## config.mk

```make
export PLATFORM = asap7
export DESIGN_NAME = writeback_stage_hs
export DESIGN_NICKNAME = d
export VERILOG_FILES = /design/src/rtl/writeback_stage_hs.sv
export SDC_FILE = /design/constraint.sdc
export NUM_CORES = 1
export LEC_CHECK = 0
export ABC_AREA = 1
export BUFFER_PORTS_ARGS = -buffer_cell BUFx3_ASAP7_75t_R
export CORE_MARGIN = 1.2
export CORE_UTILIZATION = 51
export CORNER = TC
export CTS_BUF_LIST = BUFx2_ASAP7_75t_R
export DETAILED_ROUTE_END_ITERATION = 8
export PLACE_DENSITY = 0.8
export SKIP_LAST_GASP = 1
export SYNTH_ARGS = -nofsm -noshare
export SYNTH_HDL_FRONTEND = slang
export SYNTH_SLANG_ARGS = --single-unit
export TNS_END_PERCENT = 20
```

## constraint.sdc

```tcl
# times in ps, capacitances in fF
create_clock -name clk -period 250 [get_ports clk]
set_input_delay 25 -clock clk [delete_from_list [all_inputs] [get_ports clk]]
set_output_delay 25 -clock clk [all_outputs]
set_load 0.5 [all_outputs]
```

## src/rtl/writeback_stage_hs.sv

```systemverilog
`default_nettype none
// ============================================================================
// Module   : writeback_stage_hs
// Purpose  : Pipeline writeback stage with load-data alignment, flush handling
//            and discard tracking for in-flight load responses.
// Revision : 1.0 - initial release
// ============================================================================
module writeback_stage_hs #(
    parameter int DATA_W   = 32,
    parameter int REG_AW   = 5,
    parameter int ZERO_REG = 1
) (
    input  logic              clk,
    input  logic              reset,
    input  logic              ms_valid,
    input  logic              ms_wen,
    input  logic [REG_AW-1:0] ms_regsrc,
    input  logic [DATA_W-1:0] ms_alu_result,
    input  logic              ms_is_load,
    input  logic [2:0]        ms_load_type,
    output logic              ws_allowin,
    input  logic              flush,
    input  logic [DATA_W-1:0] dram_rdata,
    input  logic              dram_data_ok,
    output logic              wb_wen,
    output logic [REG_AW-1:0] wb_regsrc,
    output logic [DATA_W-1:0] wb_regwdata,
    output logic              fwd_busy,
    output logic [REG_AW-1:0] fwd_regsrc
);

    localparam int c_off_w = $clog2(DATA_W / 8);
    localparam int c_word_mask_i = (1 << c_off_w) - 4;
    localparam logic [c_off_w-1:0] c_half_mask = {{(c_off_w-1){1'b1}}, 1'b0};
    localparam logic [c_off_w-1:0] c_word_mask = c_word_mask_i[c_off_w-1:0];

    localparam logic [1:0] c_st_empty = 2'd0;
    localparam logic [1:0] c_st_wait  = 2'd1;
    localparam logic [1:0] c_st_done  = 2'd2;

    localparam logic [2:0] c_lt_lb  = 3'd1;
    localparam logic [2:0] c_lt_lbu = 3'd2;
    localparam logic [2:0] c_lt_lh  = 3'd3;
    localparam logic [2:0] c_lt_lhu = 3'd4;

    logic [1:0]        r_state;
    logic              r_discard;
    logic              r_wen;
    logic [REG_AW-1:0] r_regsrc;
    logic [DATA_W-1:0] r_alu_result;
    logic              r_is_load;
    logic [2:0]        r_load_type;
    logic [DATA_W-1:0] r_load_data;

    logic              w_accept;
    logic              w_done;
    logic [c_off_w-1:0] w_off;
    logic [c_off_w+2:0] w_byte_sel;
    logic [c_off_w+2:0] w_half_sel;
    logic [c_off_w+2:0] w_word_sel;
    logic [7:0]        w_byte;
    logic [15:0]       w_half;
    logic [31:0]       w_word;
    logic [DATA_W-1:0] w_aligned;

    // Offset comes from the latched address: the response arrives cycles later.
    assign w_off      = r_alu_result[c_off_w-1:0];
    assign w_byte_sel = {w_off, 3'b000};
    assign w_half_sel = {w_off & c_half_mask, 3'b000};
    assign w_word_sel = {w_off & c_word_mask, 3'b000};
    assign w_byte     = dram_rdata[w_byte_sel +: 8];
    assign w_half     = dram_rdata[w_half_sel +: 16];
    assign w_word     = dram_rdata[w_word_sel +: 32];

    always_comb begin
        w_aligned = DATA_W'($signed(w_word));
        case (r_load_type)
            c_lt_lb:  w_aligned = DATA_W'($signed(w_byte));
            c_lt_lbu: w_aligned = DATA_W'(w_byte);
            c_lt_lh:  w_aligned = DATA_W'($signed(w_half));
            c_lt_lhu: w_aligned = DATA_W'(w_half);
            default:  w_aligned = DATA_W'($signed(w_word));
        endcase
    end

    assign ws_allowin = !reset && !r_discard &&
                        ((r_state == c_st_empty) || (r_state == c_st_done));
    assign w_accept   = ms_valid && ws_allowin && !flush;
    assign w_done     = !reset && (r_state == c_st_done);

    assign wb_wen      = w_done && r_wen && !flush &&
                         !((ZERO_REG != 0) && (r_regsrc == '0));
    assign wb_regsrc   = w_done ? r_regsrc : '0;
    assign wb_regwdata = w_done ? (r_is_load ? r_load_data : r_alu_result) : '0;
    assign fwd_busy    = !reset && (r_state == c_st_wait);
    assign fwd_regsrc  = (!reset && (r_state != c_st_empty)) ? r_regsrc : '0;

    always_ff @(posedge clk) begin
        if (reset) begin
            r_state   <= c_st_empty;
            r_discard <= 1'b0;
            r_wen     <= 1'b0;
            r_regsrc  <= '0;
            r_is_load <= 1'b0;
        end else begin
            case (r_state)
                c_st_wait: begin
                    if (flush) begin
                        r_state <= c_st_empty;
                        // A response landing with the flush is consumed here,
                        // so no later orphan response needs to be dropped.
                        if (!dram_data_ok) r_discard <= 1'b1;
                    end else if (dram_data_ok) begin
                        r_load_data <= w_aligned;
                        r_state     <= c_st_done;
                    end
                end
                default: begin
                    if (r_discard && dram_data_ok) r_discard <= 1'b0;
                    if (w_accept) begin
                        r_wen        <= ms_wen;
                        r_regsrc     <= ms_regsrc;
                        r_alu_result <= ms_alu_result;
                        r_is_load    <= ms_is_load;
                        r_load_type  <= ms_load_type;
                        r_state      <= ms_is_load ? c_st_wait : c_st_done;
                    end else begin
                        r_state <= c_st_empty;
                    end
                end
            endcase
        end
    end

endmodule
`default_nettype wire
```

## asap7_excerpts/config.mk

```make
# From asap7/config.mk (excerpt)
# A value set with ?= is a default, which the design's own settings replace.
export DONT_USE_CELLS          = *x1p*_ASAP7* *xp*_ASAP7*
export DONT_USE_CELLS          += SDF* ICG*
export IO_PLACER_H             ?= M4
export IO_PLACER_V             ?= M5
export MIN_ROUTING_LAYER       ?= M2
export MIN_CLK_ROUTING_LAYER   ?= M4
export MAX_ROUTING_LAYER       ?= M7
```

## asap7_excerpts/tech.lef

```lef
# From asap7/lef/asap7_tech_1x_201209.lef (excerpt)
LAYER M2
  TYPE ROUTING ;
  DIRECTION HORIZONTAL ;
  WIDTH 0.018 ;
  PITCH 0.045 0.036 ;
END M2
LAYER M3
  TYPE ROUTING ;
  DIRECTION VERTICAL ;
  PITCH 0.036 ;
  WIDTH 0.018 ;
END M3
LAYER M4
  TYPE ROUTING ;
  DIRECTION HORIZONTAL ;
  PITCH 0.048 ;
  WIDTH 0.024 ;
END M4
LAYER M5
  TYPE ROUTING ;
  DIRECTION VERTICAL ;
  PITCH 0.048 ;
  WIDTH 0.024 ;
END M5
LAYER M6
  TYPE ROUTING ;
  DIRECTION HORIZONTAL ;
  PITCH 0.064 ;
  WIDTH 0.032 ;
END M6
LAYER M7
  TYPE ROUTING ;
  DIRECTION VERTICAL ;
  PITCH 0.064 ;
  WIDTH 0.032 ;
  TYPE ROUTING ;
  DIRECTION VERTICAL ;
END M7
# From asap7/lef/asap7sc7p5t_28_R_1x_220121a.lef (excerpt)
SITE asap7sc7p5t
  CLASS CORE ;
  SIZE 0.054 BY 0.270 ;
END asap7sc7p5t
```

## asap7_excerpts/setRC.tcl

```tcl
# From asap7/setRC.tcl (excerpt)
# kohm/um and fF/um, for estimates until the routed wires are extracted.
set_layer_rc -layer M2 -resistance 4.62311E-02 -capacitance 1.84542E-01
set_layer_rc -layer M3 -resistance 3.63251E-02 -capacitance 1.53955E-01
set_layer_rc -layer M4 -resistance 2.03083E-02 -capacitance 1.89434E-01
set_layer_rc -layer M5 -resistance 1.93005E-02 -capacitance 1.71593E-01
set_layer_rc -layer M6 -resistance 1.18619E-02 -capacitance 1.76146E-01
set_layer_rc -layer M7 -resistance 1.25311E-02 -capacitance 1.47030E-01
set_wire_rc -signal -resistance 3.23151E-02 -capacitance 1.73323E-01
set_wire_rc -clock -resistance 5.13971E-02 -capacitance 1.44549E-01
```

## asap7_excerpts/cells.lib

```liberty
/* Parts of the Liberty data used for synthesis and timing (excerpt, values as in the source).
   Cells: for some kinds of gate, the type with the most instances after synthesis of the first run.
   It also covers part of the worst setup path after layout of the first run. Delay tables are given
   for some arcs of that path, cut to the rows and columns near its slews and loads. The other
   tables are samples, cut to their first index points. All files have the units and conditions of
   the first. Other cells, attributes and tables are omitted. */
/* asap7/lib/NLDM/asap7sc7p5t_AO_RVT_TT_nldm_211120.lib.gz */
library (asap7sc7p5t_AO_RVT_TT_nldm_211120) {
  delay_model : table_lookup;
  capacitive_load_unit (1,ff);
  leakage_power_unit : "1pW";
  time_unit : "1ps";
  voltage_unit : "1V";
  input_threshold_pct_fall : 50;
  input_threshold_pct_rise : 50;
  nom_temperature : 25;
  nom_voltage : 0.7;
  output_threshold_pct_fall : 50;
  output_threshold_pct_rise : 50;
  slew_lower_threshold_pct_fall : 10;
  slew_lower_threshold_pct_rise : 10;
  slew_upper_threshold_pct_fall : 90;
  slew_upper_threshold_pct_rise : 90;
  operating_conditions (PVT_0P7V_25C) {
    process : 1;
    temperature : 25;
    voltage : 0.7;
  }
  power_lut_template (power_template_7x7_x1) {
    variable_1 : input_transition_time;
    variable_2 : total_output_net_capacitance;
  }
  cell (AOI21x1_ASAP7_75t_R) {
    area : 0.11664;
    leakage_power () {
      value : 126.959;
    }
    pin (Y) {
      direction : output;
      function : "(!A1 * !B) + (!A2 * !B)";
      internal_power () {
        related_pin : "B";
        when : "(!A1 * !A2)";
        rise_power (power_template_7x7_x1) {
          index_1 ("5, 10, 20");
          index_2 ("0.36, 0.72");
          values ( \
            "0.253657, 0.257604", \
            "0.247912, 0.252821", \
            "0.24765, 0.247589" \
          );
        }
      }
    }
    pin (A1) {
      direction : input;
      capacitance : 1.11252;
      rise_capacitance : 1.09883;
      fall_capacitance : 1.11252;
    }
    pin (A2) {
      direction : input;
      capacitance : 0.963289;
      rise_capacitance : 0.963289;
      fall_capacitance : 0.962465;
    }
    pin (B) {
      direction : input;
      capacitance : 1.13437;
      rise_capacitance : 1.13437;
      fall_capacitance : 1.1324;
    }
  }
}
/* asap7/lib/NLDM/asap7sc7p5t_INVBUF_RVT_TT_nldm_220122.lib.gz */
library (asap7sc7p5t_INVBUF_RVT_TT_nldm_211120) {
  lu_table_template (delay_template_7x7_x1) {
    variable_1 : input_net_transition;
    variable_2 : total_output_net_capacitance;
  }
  cell (BUFx6f_ASAP7_75t_R) {
    area : 0.1458;
    pin (Y) {
      direction : output;
      function : "A";
      timing () {
        related_pin : "A";
        timing_sense : positive_unate;
        timing_type : combinational;
        cell_rise (delay_template_7x7_x1) {
          index_1 ("10, 20, 40");
          index_2 ("2.88, 5.76, 11.52");
          values ( \
            "16.4199, 18.8364, 23.095", \
            "19.7255, 22.1322, 26.3731", \
            "24.7103, 27.1907, 31.4782" \
          );
        }
      }
    }
    pin (A) {
      direction : input;
      capacitance : 1.20287;
      rise_capacitance : 1.20169;
      fall_capacitance : 1.20287;
    }
  }
  cell (INVx2_ASAP7_75t_R) {
    area : 0.05832;
    pin (Y) {
      direction : output;
      function : "!A";
      timing () {
        related_pin : "A";
        timing_sense : negative_unate;
        timing_type : combinational;
        cell_rise (delay_template_7x7_x1) {
          index_1 ("20, 40");
          index_2 ("1.44, 2.88, 5.76, 11.52");
          values ( \
            "11.0707, 14.8192, 20.7805, 32.1129", \
            "14.8689, 20.0835, 27.8112, 39.6002" \
          );
        }
      }
    }
    pin (A) {
      direction : input;
      capacitance : 1.19281;
      rise_capacitance : 1.19281;
      fall_capacitance : 1.19161;
    }
  }
}
/* asap7/lib/NLDM/asap7sc7p5t_SEQ_RVT_TT_nldm_220123.lib */
library (asap7sc7p5t_SEQ_RVT_TT_nldm_220123) {
  lu_table_template (delay_template_7x7) {
    variable_1 : input_net_transition;
    variable_2 : total_output_net_capacitance;
  }
  power_lut_template (passive_power_template_7x1) {
    variable_1 : input_transition_time;
  }
  cell (DFFHQNx1_ASAP7_75t_R) {
    area : 0.2916;
    leakage_power () {
      value : 229.737;
    }
    pin (QN) {
      direction : output;
      function : "IQN";
      timing () {
        related_pin : "CLK";
        timing_sense : non_unate;
        timing_type : rising_edge;
        cell_fall (delay_template_7x7) {
          index_1 ("20, 40");
          index_2 ("0.72, 1.44");
          values ( \
            "50.4067, 55.6394", \
            "56.0443, 61.2689" \
          );
        }
      }
    }
    pin (CLK) {
      direction : input;
      capacitance : 0.474736;
      rise_capacitance : 0.474467;
      fall_capacitance : 0.474736;
      internal_power () {
        when : "(!D * !QN)";
        fall_power (passive_power_template_7x1) {
          index_1 ("5, 10");
          values ( \
            "0.573837, 0.570405" \
          );
        }
      }
    }
    pin (D) {
      direction : input;
      capacitance : 0.558822;
      rise_capacitance : 0.558822;
      fall_capacitance : 0.555706;
    }
    ff (IQN,IQNN) {
      clocked_on : "CLK";
      next_state : "!D";
    }
  }
}
/* asap7/lib/NLDM/asap7sc7p5t_SIMPLE_RVT_TT_nldm_211120.lib.gz */
library (asap7sc7p5t_SIMPLE_RVT_TT_nldm_211120) {
  lu_table_template (delay_template_7x7_x1) {
    variable_1 : input_net_transition;
    variable_2 : total_output_net_capacitance;
  }
  cell (AND2x2_ASAP7_75t_R) {
    area : 0.08748;
    leakage_power () {
      value : 149.786;
    }
    pin (Y) {
      direction : output;
      function : "(A * B)";
      timing () {
        related_pin : "B";
        timing_sense : positive_unate;
        timing_type : combinational;
        cell_rise (delay_template_7x7_x1) {
          index_1 ("20, 40");
          index_2 ("1.44, 2.88, 5.76");
          values ( \
            "24.0901, 27.6689, 33.958", \
            "29.1856, 32.8519, 39.2134" \
          );
        }
      }
    }
    pin (A) {
      direction : input;
      capacitance : 0.483326;
      rise_capacitance : 0.483326;
      fall_capacitance : 0.470103;
    }
    pin (B) {
      direction : input;
      capacitance : 0.526322;
      rise_capacitance : 0.526025;
      fall_capacitance : 0.526322;
    }
  }
  cell (NOR2x1_ASAP7_75t_R) {
    area : 0.08748;
    leakage_power () {
      value : 82.0628;
    }
    pin (Y) {
      direction : output;
      function : "(!A * !B)";
    }
    pin (A) {
      direction : input;
      capacitance : 1.00136;
      rise_capacitance : 0.963743;
      fall_capacitance : 1.00136;
    }
    pin (B) {
      direction : input;
      capacitance : 1.01718;
      rise_capacitance : 1.01718;
      fall_capacitance : 1.01471;
    }
  }
  cell (OR3x1_ASAP7_75t_R) {
    area : 0.08748;
    pin (Y) {
      direction : output;
      function : "(A) + (B) + (C)";
      timing () {
        related_pin : "A";
        timing_sense : positive_unate;
        timing_type : combinational;
        cell_fall (delay_template_7x7_x1) {
          index_1 ("5, 10");
          index_2 ("1.44, 2.88, 5.76");
          values ( \
            "29.3404, 35.2803, 45.5561", \
            "30.3813, 36.3023, 46.604" \
          );
        }
      }
    }
    pin (A) {
      direction : input;
      capacitance : 0.591509;
      rise_capacitance : 0.591509;
      fall_capacitance : 0.589412;
    }
    pin (B) {
      direction : input;
      capacitance : 0.553062;
      rise_capacitance : 0.541743;
      fall_capacitance : 0.553062;
    }
    pin (C) {
      direction : input;
      capacitance : 0.553348;
      rise_capacitance : 0.540973;
      fall_capacitance : 0.553348;
    }
  }
}
```

* Word-level counts from Yosys, hierarchy flattened *
Index checks and enable logic that the tools add are counted.

storage, ports and cells
  word-level logic and storage cells = 60
  flip-flop bits (word level) = 77
  output and inout bits = 45

operators by class
  equal/unequal tests = 9
  shift-type cells = 2
  bitwise logic cells = 3
  reduce and logical (&&, ||, !) cells = 24
  mux-type cells = 14

operators with widths
  cell                                                             count
  32-bit one-hot mux with 4 select lines                           1
  32-bit two-way mux                                               2
  32-bit by 6-bit indexed part select with 16-bit output           1
  32-bit by 6-bit indexed part select with 8-bit output            1
  1-bit logical AND                                                11
  2-bit two-way mux                                                5
  5-bit two-way mux                                                2
  3-bit by 2-bit == test with 1-bit output, second input constant  2
  3-bit AND reduction                                              2
  5-bit zero test                                                  1
  1-bit zero test                                                  4
  1-bit two-way mux                                                4
  2-bit inequality test, second input constant                     2
  4-bit AND reduction                                              1
  2-bit nonzero test                                               2
  3-bit by 1-bit == test with 1-bit output, second input constant  1
  3-bit == test, second input constant                             1
  3-bit inequality test, second input constant                     1
  1-bit NOT                                                        3
  2-bit by 1-bit == test with 1-bit output, second input constant  1
  2-bit == test, second input constant                             1
  2-bit zero test                                                  1
  2-bit AND reduction                                              1
  1-bit logical OR                                                 1

* Depth between registers and ports, before layout *
Gate-level depths: netlist of the first run.

  word-level depth = 7
  gate-level depth with buffers = 9

* Least setup slack after synthesis of the first run *
No wires, ideal clock.

  path kind = register to register
  start point = register r_load_type[1]
  end point = register r_load_data[0]
  setup time = 20.6 ps
  cell stages (with the launch flop) = 8
  setup slack = -22.8 ps
  arrival time = 252.2 ps
  required time = 229.4 ps
  clock period less this slack = 272.8 ps
  cells stage by stage = DFFHQNx1 -> INVx1 -> NAND3x1 -> NAND2x2 -> INVx3 -> OAI21x1 -> NAND2x1 -> AOI21x1

on the way
  longest elaborated chain between the ends = 2
  elaborated cells between the ends (all ways) = 5
  those cells by class = eq/ne (4); mux (1)

RTL lines
  item                                      RTL line  source
  start: declaration                        52        logic [2:0] r_load_type;
  start signal: assignment                  125       r_load_type <= ms_load_type;
  3-bit == test (tied with other cells)     77        case (r_load_type)
  32-bit one-hot mux with 4 select lines *  77
  end signal: assignment                    114       r_load_data <= w_aligned;
  end: declaration                          53        logic [DATA_W-1:0] r_load_data;

Mark *: on every way between the ends. The rest lies on a longest branch, timed or not.
A chain may end at the register's enable or synchronous reset.

* Worst setup path after layout of the first run *
  start point = register r_state[1]
  end point = output port wb_regwdata[25]

on the way
  longest elaborated chain between the ends = 3

RTL lines
  item                      RTL line  source
  start: declaration        46        logic [1:0] r_state;
  start signal: assignment  100       r_state <= c_st_empty;
  start signal: assignment  109       r_state <= c_st_empty;
  start signal: assignment  115       r_state <= c_st_done;
  2-bit == test             89        assign w_done = !reset && (r_state == c_st_done);
  1-bit logical AND         89
  32-bit two-way mux        94        assign wb_regwdata = w_done ? (r_is_load ? r_load_data : r_alu_result) : '0;
  end: declaration          27        output logic [DATA_W-1:0] wb_regwdata,

No other way between the ends.

* Cells and area after synthesis of the first run, for the excerpt's cell types *
cells by type
  library cell                   count  total area (um^2)
  AND2x2                         94     8.223
  NOR2x1                         94     8.223
  DFFHQNx1                       77     22.453
  AOI21x1                        77     8.981
  BUFx6f                         8      1.166
  OR3x1                          2      0.175
  INVx2                          1      0.058
  types not in the excerpt (22)  227    19.289
  all cells                      580    68.570

* Slew, load and delay along the final worst setup path of the first run *
Loads are pin plus wire capacitance. Wire resistance can move a delay away from a plain table lookup.

launch
  path kind = register to output
  clock arrival at the launching flip-flop = 64.6 ps

arc by arc
  library cell  arc        transitions   input wire delay (ps)  input slew (ps)  load (fF)  arc delay (ps)
  DFFHQNx1      CLK -> QN  rise -> fall  0.0                    37.0             1.33       59.6
  BUFx3         A -> Y     fall -> fall  0.1                    23.9             1.48       23.3
  OR3x1         A -> Y     fall -> fall  0.1                    8.4              2.84       35.6
  INVx2         A -> Y     fall -> rise  0.3                    26.7             4.22       19.5
  BUFx6f        A -> Y     rise -> rise  0.3                    25.0             10.01      25.7
  AND2x2        B -> Y     rise -> rise  2.4                    21.7             0.77       22.8
  BUFx3         A -> Y     rise -> rise  0.1                    9.0              0.75       15.6

end of the path
  arrival time = 270.0 ps
  required time = 225.0 ps
  setup slack = -45.0 ps

==> results of run 1 <==
-- through the flow --
stage / worst slack (ps) / power, mW / TNS [ps] / hold WS [ps]
final: -45.01 / 1.102 / -2329 / 4.889
after global routing: -57.18 / 1.138 / -3324 / 0.2433
after CTS: -44.39 / 1.096 / -1713 / 0.03449
after detailed placement: 0.1520 / 0.8923 / 0 / 44.50
after global placement: 5.861 / 0.8870 / 0 / 44.47
after floorplan: -15.46 / 0.8274 / -360.1 / 28.90
-- Yosys cell counts (all sizes together) --
cell type | count | area [um^2]
AO21 | 77 | 6.736
NAND3 | 4 | 0.7727
NOR3 | 7 | 1.123
AOI21 | 77 | 8.981
INV | 64 | 2.974
AND3 | 5 | 0.4374
DFFHQN | 77 | 22.45
NAND2 | 12 | 1.166
BUF | 37 | 3.835
AND5 | 1 | 0.1166
OAI22 | 1 | 0.1458
OR3 | 2 | 0.1750
OA211 | 1 | 0.1166
OA21 | 8 | 0.8165
NOR2 | 95 | 8.369
AND2 | 95 | 8.369
OAI21 | 17 | 1.983
-- cells in the final DEF (no fill, tap or decap), types with 2 or more instances in the layout --
master | synthesis | layout
AO21x1 | 77 | 77
NAND2x2 | 2 | 2
NAND2x1 | 10 | 10
BUFx3 | 3 | 138
OAI21x1 | 17 | 17
AND2x4 | 1 | 9
AOI21x1 | 77 | 77
INVx2 | 1 | 9
INVx4 | 1 | 4
OR3x1 | 2 | 2
INVx1 | 58 | 54
NOR3x1 | 7 | 7
INVx3 | 4 | 3
NOR2x1 | 94 | 94
AND3x1 | 5 | 5
OA21x2 | 8 | 8
BUFx6f | 8 | 19
DFFHQNx1 | 77 | 75
AND2x2 | 94 | 86
NAND3x1 | 3 | 3
DFFHQNx2 | 0 | 2
BUFx2 | 21 | 162
-- per-layer routing --
layer,vias up,global-route usage,share of wire
M7,-,0,0
M6,0,0,0
M5,2,0.04211,0.057
M4,85,0.02592,0.087
M3,311,0.2045,0.48
M2,3010,0.2130,0.37
M1,2413,-,-
-- where the power goes --
part | internal, mW | switching [mW] | leakage, nW
logic | 0.215 | 0.213 | 77.0
registers | 0.450 | 0.0450 | 17.3
clock network | 0.0480 | 0.131 | 1.09
-- cell type report --
class	instances	area (um^2)
multi-input combinational	402	39.77
fill	658	35.41
inverter	64	3.047
sequential	77	22.48
tap	84	2.449
clock inverter	6	0.4082
clock buffer	10	0.7290
timing repair buffer	310	26.13
-- timing repair --
item | CTS | global route
endpoints found under the setup margin | 59 | 87
hold endpoints to repair | 77 | 11
pin swaps | 1 | 1
setup buffers | 2 | 3
hold buffers | 141 | 11
cloned | 0 | 1
resized for setup | 6 | 18
-- worst min-delay path, delay by kind of cell --
family | cells | cell delay, ps
buffers and inverters | 1 | 12
AOI/OAI and AO/OA | 2 | 31
and+or+nand+nor | 1 | 21
-- registers in the layout (all words and copies together), names as in the netlist --
| signal | count |
|---|---|
| r_load_data | 32 |
| r_alu_result | 32 |
| r_discard | 1 |
| r_wen | 1 |
| r_load_type | 3 |
| r_regsrc | 5 |
| r_is_load | 1 |
| r_state | 2 |
-- cell families (layout without fill, tap and decap cells) --
family	Yosys count	count (layout)	share of synthesized area
DFF	77	77	0.3275
AOI/OAI and AO/OA	181	181	0.2739
and+or+nand+nor	221	221	0.2994
buffers and inverters	101	390	0.09930
-- worst paths after layout --
kind	to	depth (start not counted)	slack (ps)
min	r_is_load	4	5
max reg2reg	r_load_data[8]	8	-30
min reg2reg	r_load_data[11]	2	65
max	wb_regwdata[25]	6	-45
==> flow_metrics.tcl, run 1 <==
set metrics [dict create \
    status "complete, but fails checks" \
    failed_checks "setup timing" \
    grt_setup_unrepaired "yes" \
    holdCritStartpoint "ms_valid" \
    totalWireLength_um 1602 \
    clk_pin_slew_ps 37 \
    yosysWarningCount 1 \
    slew_headroom 0.7304 \
    area_growth_pct 38.57 \
    worstSetupEndpointType "primary output" \
    die_y_um 14.00 \
    cts_tree "done" \
    rr_startpoint "r_state[0]" \
    p_leak_nw 95.41 \
    wl_m3_um 776 \
    peakVddDrop_mv 4.419 \
    core-area_um2 130.4 \
    crit_required_ps 225 \
    synth_fp_nets 659 \
    cts_num_sinks 77 \
    die-width_um 14.00 \
    final_area_um2 95.02 \
    synth_seq_cells 77 \
    layoutNonFillerInstCount 953 \
    critPathLaunch "r_state[1]" \
    clockBufferDepth 2 \
    synth.distinct_cells 29 \
    fin_util 0.7285 \
    post_synth.cell_area_avg_um2 0.1182 \
    worst_pin_slew_ps 86.26 \
    avgViaCountPerCell 6.108 \
    cts_buffers 9 \
    vias 5821 \
    drt_iter0_drc 127 \
    cp_cell_sequence "BUFx3 -> OR3x1 -> INVx2 -> BUFx6f -> AND2x2 -> BUFx3" \
    wl_m4_um 139 \
    fin_ws_ps -45.01 \
    ant_nets 0 \
    cp.arrival_ps 270 \
    hold_viol 0 \
    wl_per_cell_um 1.681 \
    path_buf_inv 4 \
    path_common_cell "BUFx3" \
    grt_pass1_wl_um 2563 \
    min_path_type "in2reg" \
    clkLatencyLatePin_ps 67 \
    cts_max_level 3 \
    grt_overflow 0 \
    drv_cap 0 \
    max_stage_delay_ps 60 \
    path_delay_family "buffers and inverters" \
    timing.final.crit_share 1.180 \
    max_freq_mhz 3390 \
    floorplan.initialDensity 0.5257 \
    rows 42 \
    antenna_cells 0 \
    dieArea_um2 195.9 \
    dp_hpwl_um 1138 \
    root_buffer "BUFx2" \
    period_needed_ps 295.0 \
    layout.nets 943 \
    ios 124 \
    grt_pass1_vias 5738 \
    crit_slowest_cell "DFFHQNx1" \
    cp_max_fo 15 \
    detail_route.first_pass.iterations 4 \
    place_area_um2 81.12 \
    grt_max_degree 43 \
    drive_gt1_frac 0.5132 \
    synth-seq-area-share 0.3275 \
    setup_viol 97 \
    finalWeightedCongestion 0.5796 \
    crit_path_start_kind "flip-flop" \
    io_buffers 123 \
    wl_m2_um 594 \
    syn_inst 580 \
    slew_viol_final 0 \
    syn_area_um2 68.57 \
    drc 0 \
    place_inst 779 \
    grt_use_total 0.09966 \
    cellPowerDensity_nw_per_um2 11600 \
    crit_type "reg2out" \
    skew_ps 6.996 \
]
Power figures use the tool's default switching activity.
==> run 2, diff against run 1 <==
- CORE_ASPECT_RATIO: not set -> 0.6
- clock period: 250 -> 240 ps (I/O delays scaled with it)
==> run 2 against run 1 <==
The flow still finishes with violations (setup timing). Utilization increased by 1.6 points. Worst hold slack hardly changed. Via count rose by 3.0%. Wire length rose by 7.4%. Clock skew is 0.30 ps lower. Cell area rose by 0.94%.
==> flow_metrics.tcl, run 2 (synthesized netlist as in run 1, its figures left out) <==
set metrics [dict create \
    min_path_type "in2reg" \
    max_stage_delay_ps 67 \
    hold_viol 0 \
    cts_max_level 3 \
    dp_hpwl_um 1202 \
    dieArea_um2 197.7 \
    failed_checks "setup timing" \
    crit_required_ps 216 \
    grt_use_total 0.1068 \
    period_needed_ps 292.2 \
    crit_path_start_kind "flip-flop" \
    timing.final.crit_share 1.218 \
    antenna_cells 0 \
    wl_m2_um 651 \
    grt_max_degree 38 \
    setup_viol 93 \
    grt_setup_unrepaired "yes" \
    peakVddDrop_mv 4.445 \
    layout.nets 973 \
    worstSetupEndpointType "primary output" \
    cp_max_fo 28 \
    drv_cap 0 \
    avgViaCountPerCell 6.225 \
    rows 32 \
    grt_pass1_wl_um 2705 \
    ios 124 \
    grt_pass1_vias 5817 \
    clockBufferDepth 2 \
    worst_pin_slew_ps 86.95 \
    worst_hold_slack_ps 4.924 \
    clk_pin_slew_ps 46 \
    ant_nets 0 \
    p_leak_nw 94.88 \
    io_buffers 123 \
    power_mw 1.184 \
    finalWeightedCongestion 0.5771 \
    core-area_um2 128.8 \
    die_y_um 11.38 \
    cts_tree "done" \
    detail_route.first_pass.iterations 4 \
    floorplan.initialDensity 0.5325 \
    wl_m3_um 795 \
    place_area_um2 80.98 \
    final_cell_mix "BUFx2, BUFx3, AND2x2, NOR2x1" \
    vias 5995 \
    area_growth_pct 39.87 \
    clkLatencyLatePin_ps 68 \
    final_area_um2 95.91 \
    slew_headroom 0.7283 \
    status "complete, but fails checks" \
    root_buffer "BUFx2" \
    setup_tns_ps -2244 \
    drive_gt1_frac 0.5295 \
    grt_overflow 0 \
    drc 0 \
    wl_m4_um 198 \
    path_buf_inv 2 \
    path_delay_family "flip-flops" \
    cp.arrival_ps 268 \
    cellPowerDensity_nw_per_um2 12340 \
    wl_per_cell_um 1.786 \
    crit_type "reg2out" \
    crit_slowest_cell "DFFHQNx2" \
    fin_ws_ps -52.22 \
    r2r_setup_slack_ps -17 \
    skew_ps 6.694 \
    cts_buffers 9 \
    cts_num_sinks 77 \
    slew_viol_final 0 \
    max_freq_mhz 3422 \
    totalWireLength_um 1720 \
    final_common_cell "BUFx2" \
    fill_cells 626 \
    drt_iter0_drc 93 \
    top_regs "r_alu_result x32, r_load_data x32, r_regsrc x5" \
    cp_cell_sequence "BUFx5 -> NOR2x1 -> AO21x1 -> AND2x2 -> BUFx3" \
    die-width_um 17.37 \
]
run 2: cell count changes in the layout (fill, tap and decap cells not counted):
cell      change
AND2x4        -8
BUFx2        +29
INVx6         +1
BUFx3         +6
INVx5         +1
INVx1         +1
BUFx6f        -7
BUFx5         +1
INVx3         +3
INVx2         -5
AND2x2        +8
DFFHQNx1      -1
DFFHQNx2      +1
run 2: layout make-up:
cell class                      count  area [um^2]  share of cell area
Multi-Input combinational cell    402        39.31              0.4099
Timing Repair Buffer              340        27.94              0.2913
Sequential cell                    77        22.50              0.2346
Inverter                           64        3.033             0.03162
Tap cell                           64        1.866             0.01946
Clock buffer                        9       0.6561            0.006841
Clock inverter                      7       0.6124            0.006385
run 2: stage by stage:
| stage | setup slack, ps | utilization | std cells |
|---|---|---|---|
| after floorplan | -25.46 | - | 580 |
| after global placement | -3.032 | 0.6289 | 762 |
| after detailed placement | -6.883 | 0.6289 | 762 |
| after CTS | -53.82 | 0.7302 | 938 |
| after global routing | -64.89 | 0.7448 | 963 |
| final | -52.22 | 0.7448 | 963 |
run 2: worst paths after layout:
check / endpoint / startpoint / cells after the start
setup / recovery: wb_regwdata[29] / r_is_load / 5
hold / removal: r_load_data[19] / dram_rdata[19] / 5
setup reg to reg: r_load_data[18] / r_load_type[2] / 6
hold reg to reg: r_load_data[13] / r_load_data[13] / 2
run 2: power by group:
group	total, mW	internal, mW	leakage (nW)	switching (mW)
logic	0.466	0.237	76.2	0.229
registers	0.516	0.469	17.4	0.0470
clock network	0.202	0.0528	1.33	0.150
run 2: tightest hold or removal path, cell delays in order:
cell and delay (ps):
BUFx2 15, BUFx3 17, BUFx2 19, AOI21x1 11
AOI21x1 10
run 2: routing by layer:
layer  up-vias  part of all wire  track usage
M3         384              0.46       0.2118
M5           2             0.043      0.02847
M2        3050              0.38       0.2384
M1        2473                 -            -
M6           0                 0            0
M4          86              0.12      0.04036
M7           -                 0            0
run 2: repair_timing:
item,CTS,global route
gates resized for setup,5,1
hold buffers,157,25
hold endpoints to repair,77,25
setup buffers,3,0
cloned,0,0
setup endpoints to repair,74,106
==> run 3, diff against run 2 <==
- ABC_AREA: 1 -> not set
- CORE_UTILIZATION: 51 -> 50
- PLACE_DENSITY: 0.8 -> 0.79
==> run 3 against run 2 <==
The run still ends with setup timing unresolved. Cell area down 7.5%. Sequential power up 2%. Worst hold slack worse by 0.47 ps. Register-to-register slack worse by 11 ps. Largest power group unchanged. Largest cell class unchanged. Clock power about the same. Flip-flop and latch count unchanged.
==> flow_metrics.tcl, run 3 <==
set metrics [dict create \
    status "complete, but fails checks" \
    failed_checks "setup timing" \
    ys_async_sr_fraction 0 \
    cp_max_fo 3 \
    wl_m4_um 237 \
    cts_num_sinks 77 \
    p_comb_frac 0.367 \
    max_freq_mhz 3482 \
    worstSetupEndpointType "primary output" \
    die-width_um 16.89 \
    cts_tree "done" \
    synth_seq_cells 77 \
    synth-seq-area-share 0.3564 \
    synth_common_cells "DFFHQNx1, NAND2x1, AO21x1" \
    clkPwrFrac 0.177 \
    ys.flop_type "DFFHQNx1" \
    detail_route.first_pass.iterations 4 \
    setup_tns_ps -2355 \
    grt_pass1_wl_um 2688 \
    crit_required_ps 216 \
    top_regs "r_alu_result x32, r_load_data x32, r_regsrc x5" \
    clk_pin_slew_ps 43 \
    synth.area.top_cells "DFFHQNx1, OA211x2, NAND2x1" \
    grt_setup_unrepaired "yes" \
    rows 31 \
    path_buf_inv 4 \
    dieArea_um2 187.4 \
    power_mw 1.149 \
    grt_use_total 0.1128 \
    synth_top_cell_by_area "DFFHQNx1" \
    grt_overflow 0 \
    timing.final.crit_share 1.197 \
    clkLatencyLatePin_ps 68 \
    reg2regPathDepth 7 \
    io_buffers 123 \
    p_seq_frac 0.457 \
    drc 0 \
    antenna_cells 0 \
    skew_ps 6.167 \
    wl_m2_um 645 \
    syn_inst 498 \
    floorplan.initialDensity 0.5220 \
    p_leak_nw 87.04 \
    power.switching_mw 0.3922 \
    yosysMostFrequentCell "DFFHQNx1" \
    path_delay_family "flip-flops" \
    cts_max_level 3 \
    worst_pin_slew_ps 76.76 \
    finalWeightedCongestion 0.5835 \
    period_needed_ps 287.2 \
    cp_cell_sequence "BUFx3 -> INVx3 -> OR3x1 -> OR4x1 -> INVx1 -> BUFx3" \
    holdCritStartpoint "ms_alu_result[28]" \
    drv_cap 0 \
    drt_iter0_drc 172 \
    totalWireLength_um 1771 \
    root_buffer "BUFx2" \
    yosysWarningCount 1 \
    cts_buffers 9 \
    slew_headroom 0.7601 \
    top_layer_used "M5" \
    min_path_cells 4 \
    die_y_um 11.10 \
    r2r_end "r_load_data[28]" \
    final_cell_mix "BUFx2, BUFx3, DFFHQNx1" \
    wl_m3_um 815 \
    wl_per_cell_um 2.071 \
    max_stage_delay_ps 69 \
    clockBufferDepth 2 \
    cellPowerDensity_nw_per_um2 12950 \
    min_path_type "in2reg" \
    crit_type "reg2out" \
    hold_viol 0 \
    crit_path_start_kind "flip-flop" \
    rr_startpoint "r_state[0]" \
    cp.arrival_ps 263 \
    slew_viol_final 0 \
    synth_fp_nets 577 \
    ant_nets 0 \
    fin_ws_ps -47.22 \
    grt_max_degree 44 \
    dp_hpwl_um 1237 \
    path_common_cell "BUFx3" \
    hold_end "r_alu_result[28]" \
    synth_top_area_share 0.3564 \
    sw_frac_of_total 0.3414 \
    post_synth.cell_area_avg_um2 0.1265 \
    area_growth_pct 40.85 \
    peakVddDrop_mv 4.077 \
    intPower_mw 0.7566 \
    vias 6031 \
    final_common_cell "BUFx2" \
    syn_area_um2 63.00 \
    synth.distinct_cells 32 \
    drive_gt1_frac 0.5687 \
    avgViaCountPerCell 7.054 \
    crit_slowest_cell "DFFHQNx1" \
    layout.nets 867 \
    grt_pass1_vias 5382 \
    setup_viol 85 \
    ios 124 \
    core-area_um2 120.7 \
    r2r_setup_slack_ps -27 \
]
-- run 3: changes by cell type in the layout (fill, tap and decap cells not counted), moves of 12 or more --
cell / delta
AND2x2: -75
NAND2x1: +52
AOI21x1: -51
NOR2x1: -50
OA211x2: +48
AO21x1: -25
BUFx2: -22
AOI22x1: +17
OAI21x1: -17
INVx1: -12
-- run 3: cells by family after synthesis --
logic type / after synthesis / share of synthesized area
buf+inv: 84 / 0.08979
flops: 77 / 0.3564
xor+xnor: 2 / 0.005091
simple gates: 158 / 0.2319
fa+ha+maj: 1 / 0.002083
compound gates: 176 / 0.3147
-- run 3: power by group through the flow --
stage          clock, mW  combinational (mW)  sequential (mW)
6_report           0.203               0.421            0.524
5_1_grt            0.215               0.439            0.528
4_1_cts            0.203               0.405            0.525
3_5_place_dp           0               0.362            0.542
3_3_place_gp           0               0.356            0.541
2_1_floorplan          0               0.295            0.532
-- run 3: how the worst max path moves through the flow --
stage	startpoint	end	slack, ps	cells past startpoint
global placement	r_alu_result[1]	r_load_data[9]	0.3	5
global route	r_state[0]	wb_wen	-56	6
CTS	r_state[0]	wb_wen	-44	6
finish	r_state[0]	wb_wen	-47	6
detailed placement	r_alu_result[1]	r_load_data[9]	-5	5
floorplan	r_load_type[1]	r_load_data[6]	-0.8	5
-- run 3: what timing repair did --
action	CTS	global route
gates resized for setup	8	1
setup buffers	5	3
setup endpoints to repair	70	79
cloned	1	0
pin swaps	4	0
hold buffers	139	21
hold endpoints to repair	77	20
-- run 3: layout make-up --
cell class                      instances  area, um^2
Clock buffer                            9      0.6561
Clock inverter                          7      0.6124
Fill cell                             590       31.94
Inverter                               45       2.041
Multi-Input combinational cell        337       34.89
Sequential cell                        77       22.48
Tap cell                               62       1.808
Timing Repair Buffer                  318       26.24
-- run 3: stage by stage --
step	setup slack (ps)	instance area (um^2)	utilization	hold slack (ps)	instances
after floorplan	-0.8041	63.13	-	32.20	498
after global placement	0.2996	74.85	0.6203	45.49	670
after detailed placement	-5.153	74.85	0.6203	46.62	670
after CTS	-43.85	86.91	0.7202	-9.092	831
after global routing	-55.96	88.73	0.7353	0.8472	855
final	-47.22	88.73	0.7353	4.454	855
-- run 3: worst reg2reg max path, delay by kind of cell, from the launching register on --
kind            cells  stage delay (ps)
flops               1               69
simple gates        2               58
compound gates      1               38
buf+inv             4               86
-- run 3: per-layer routing --
metal | vias to the layer above | track usage
M2 | 3143 | 0.2675
M5 | 0 | 0.03212
M1 | 2300 | -
M6 | 0 | 0
M3 | 509 | 0.2163
M4 | 79 | 0.03318
M7 | - | 0
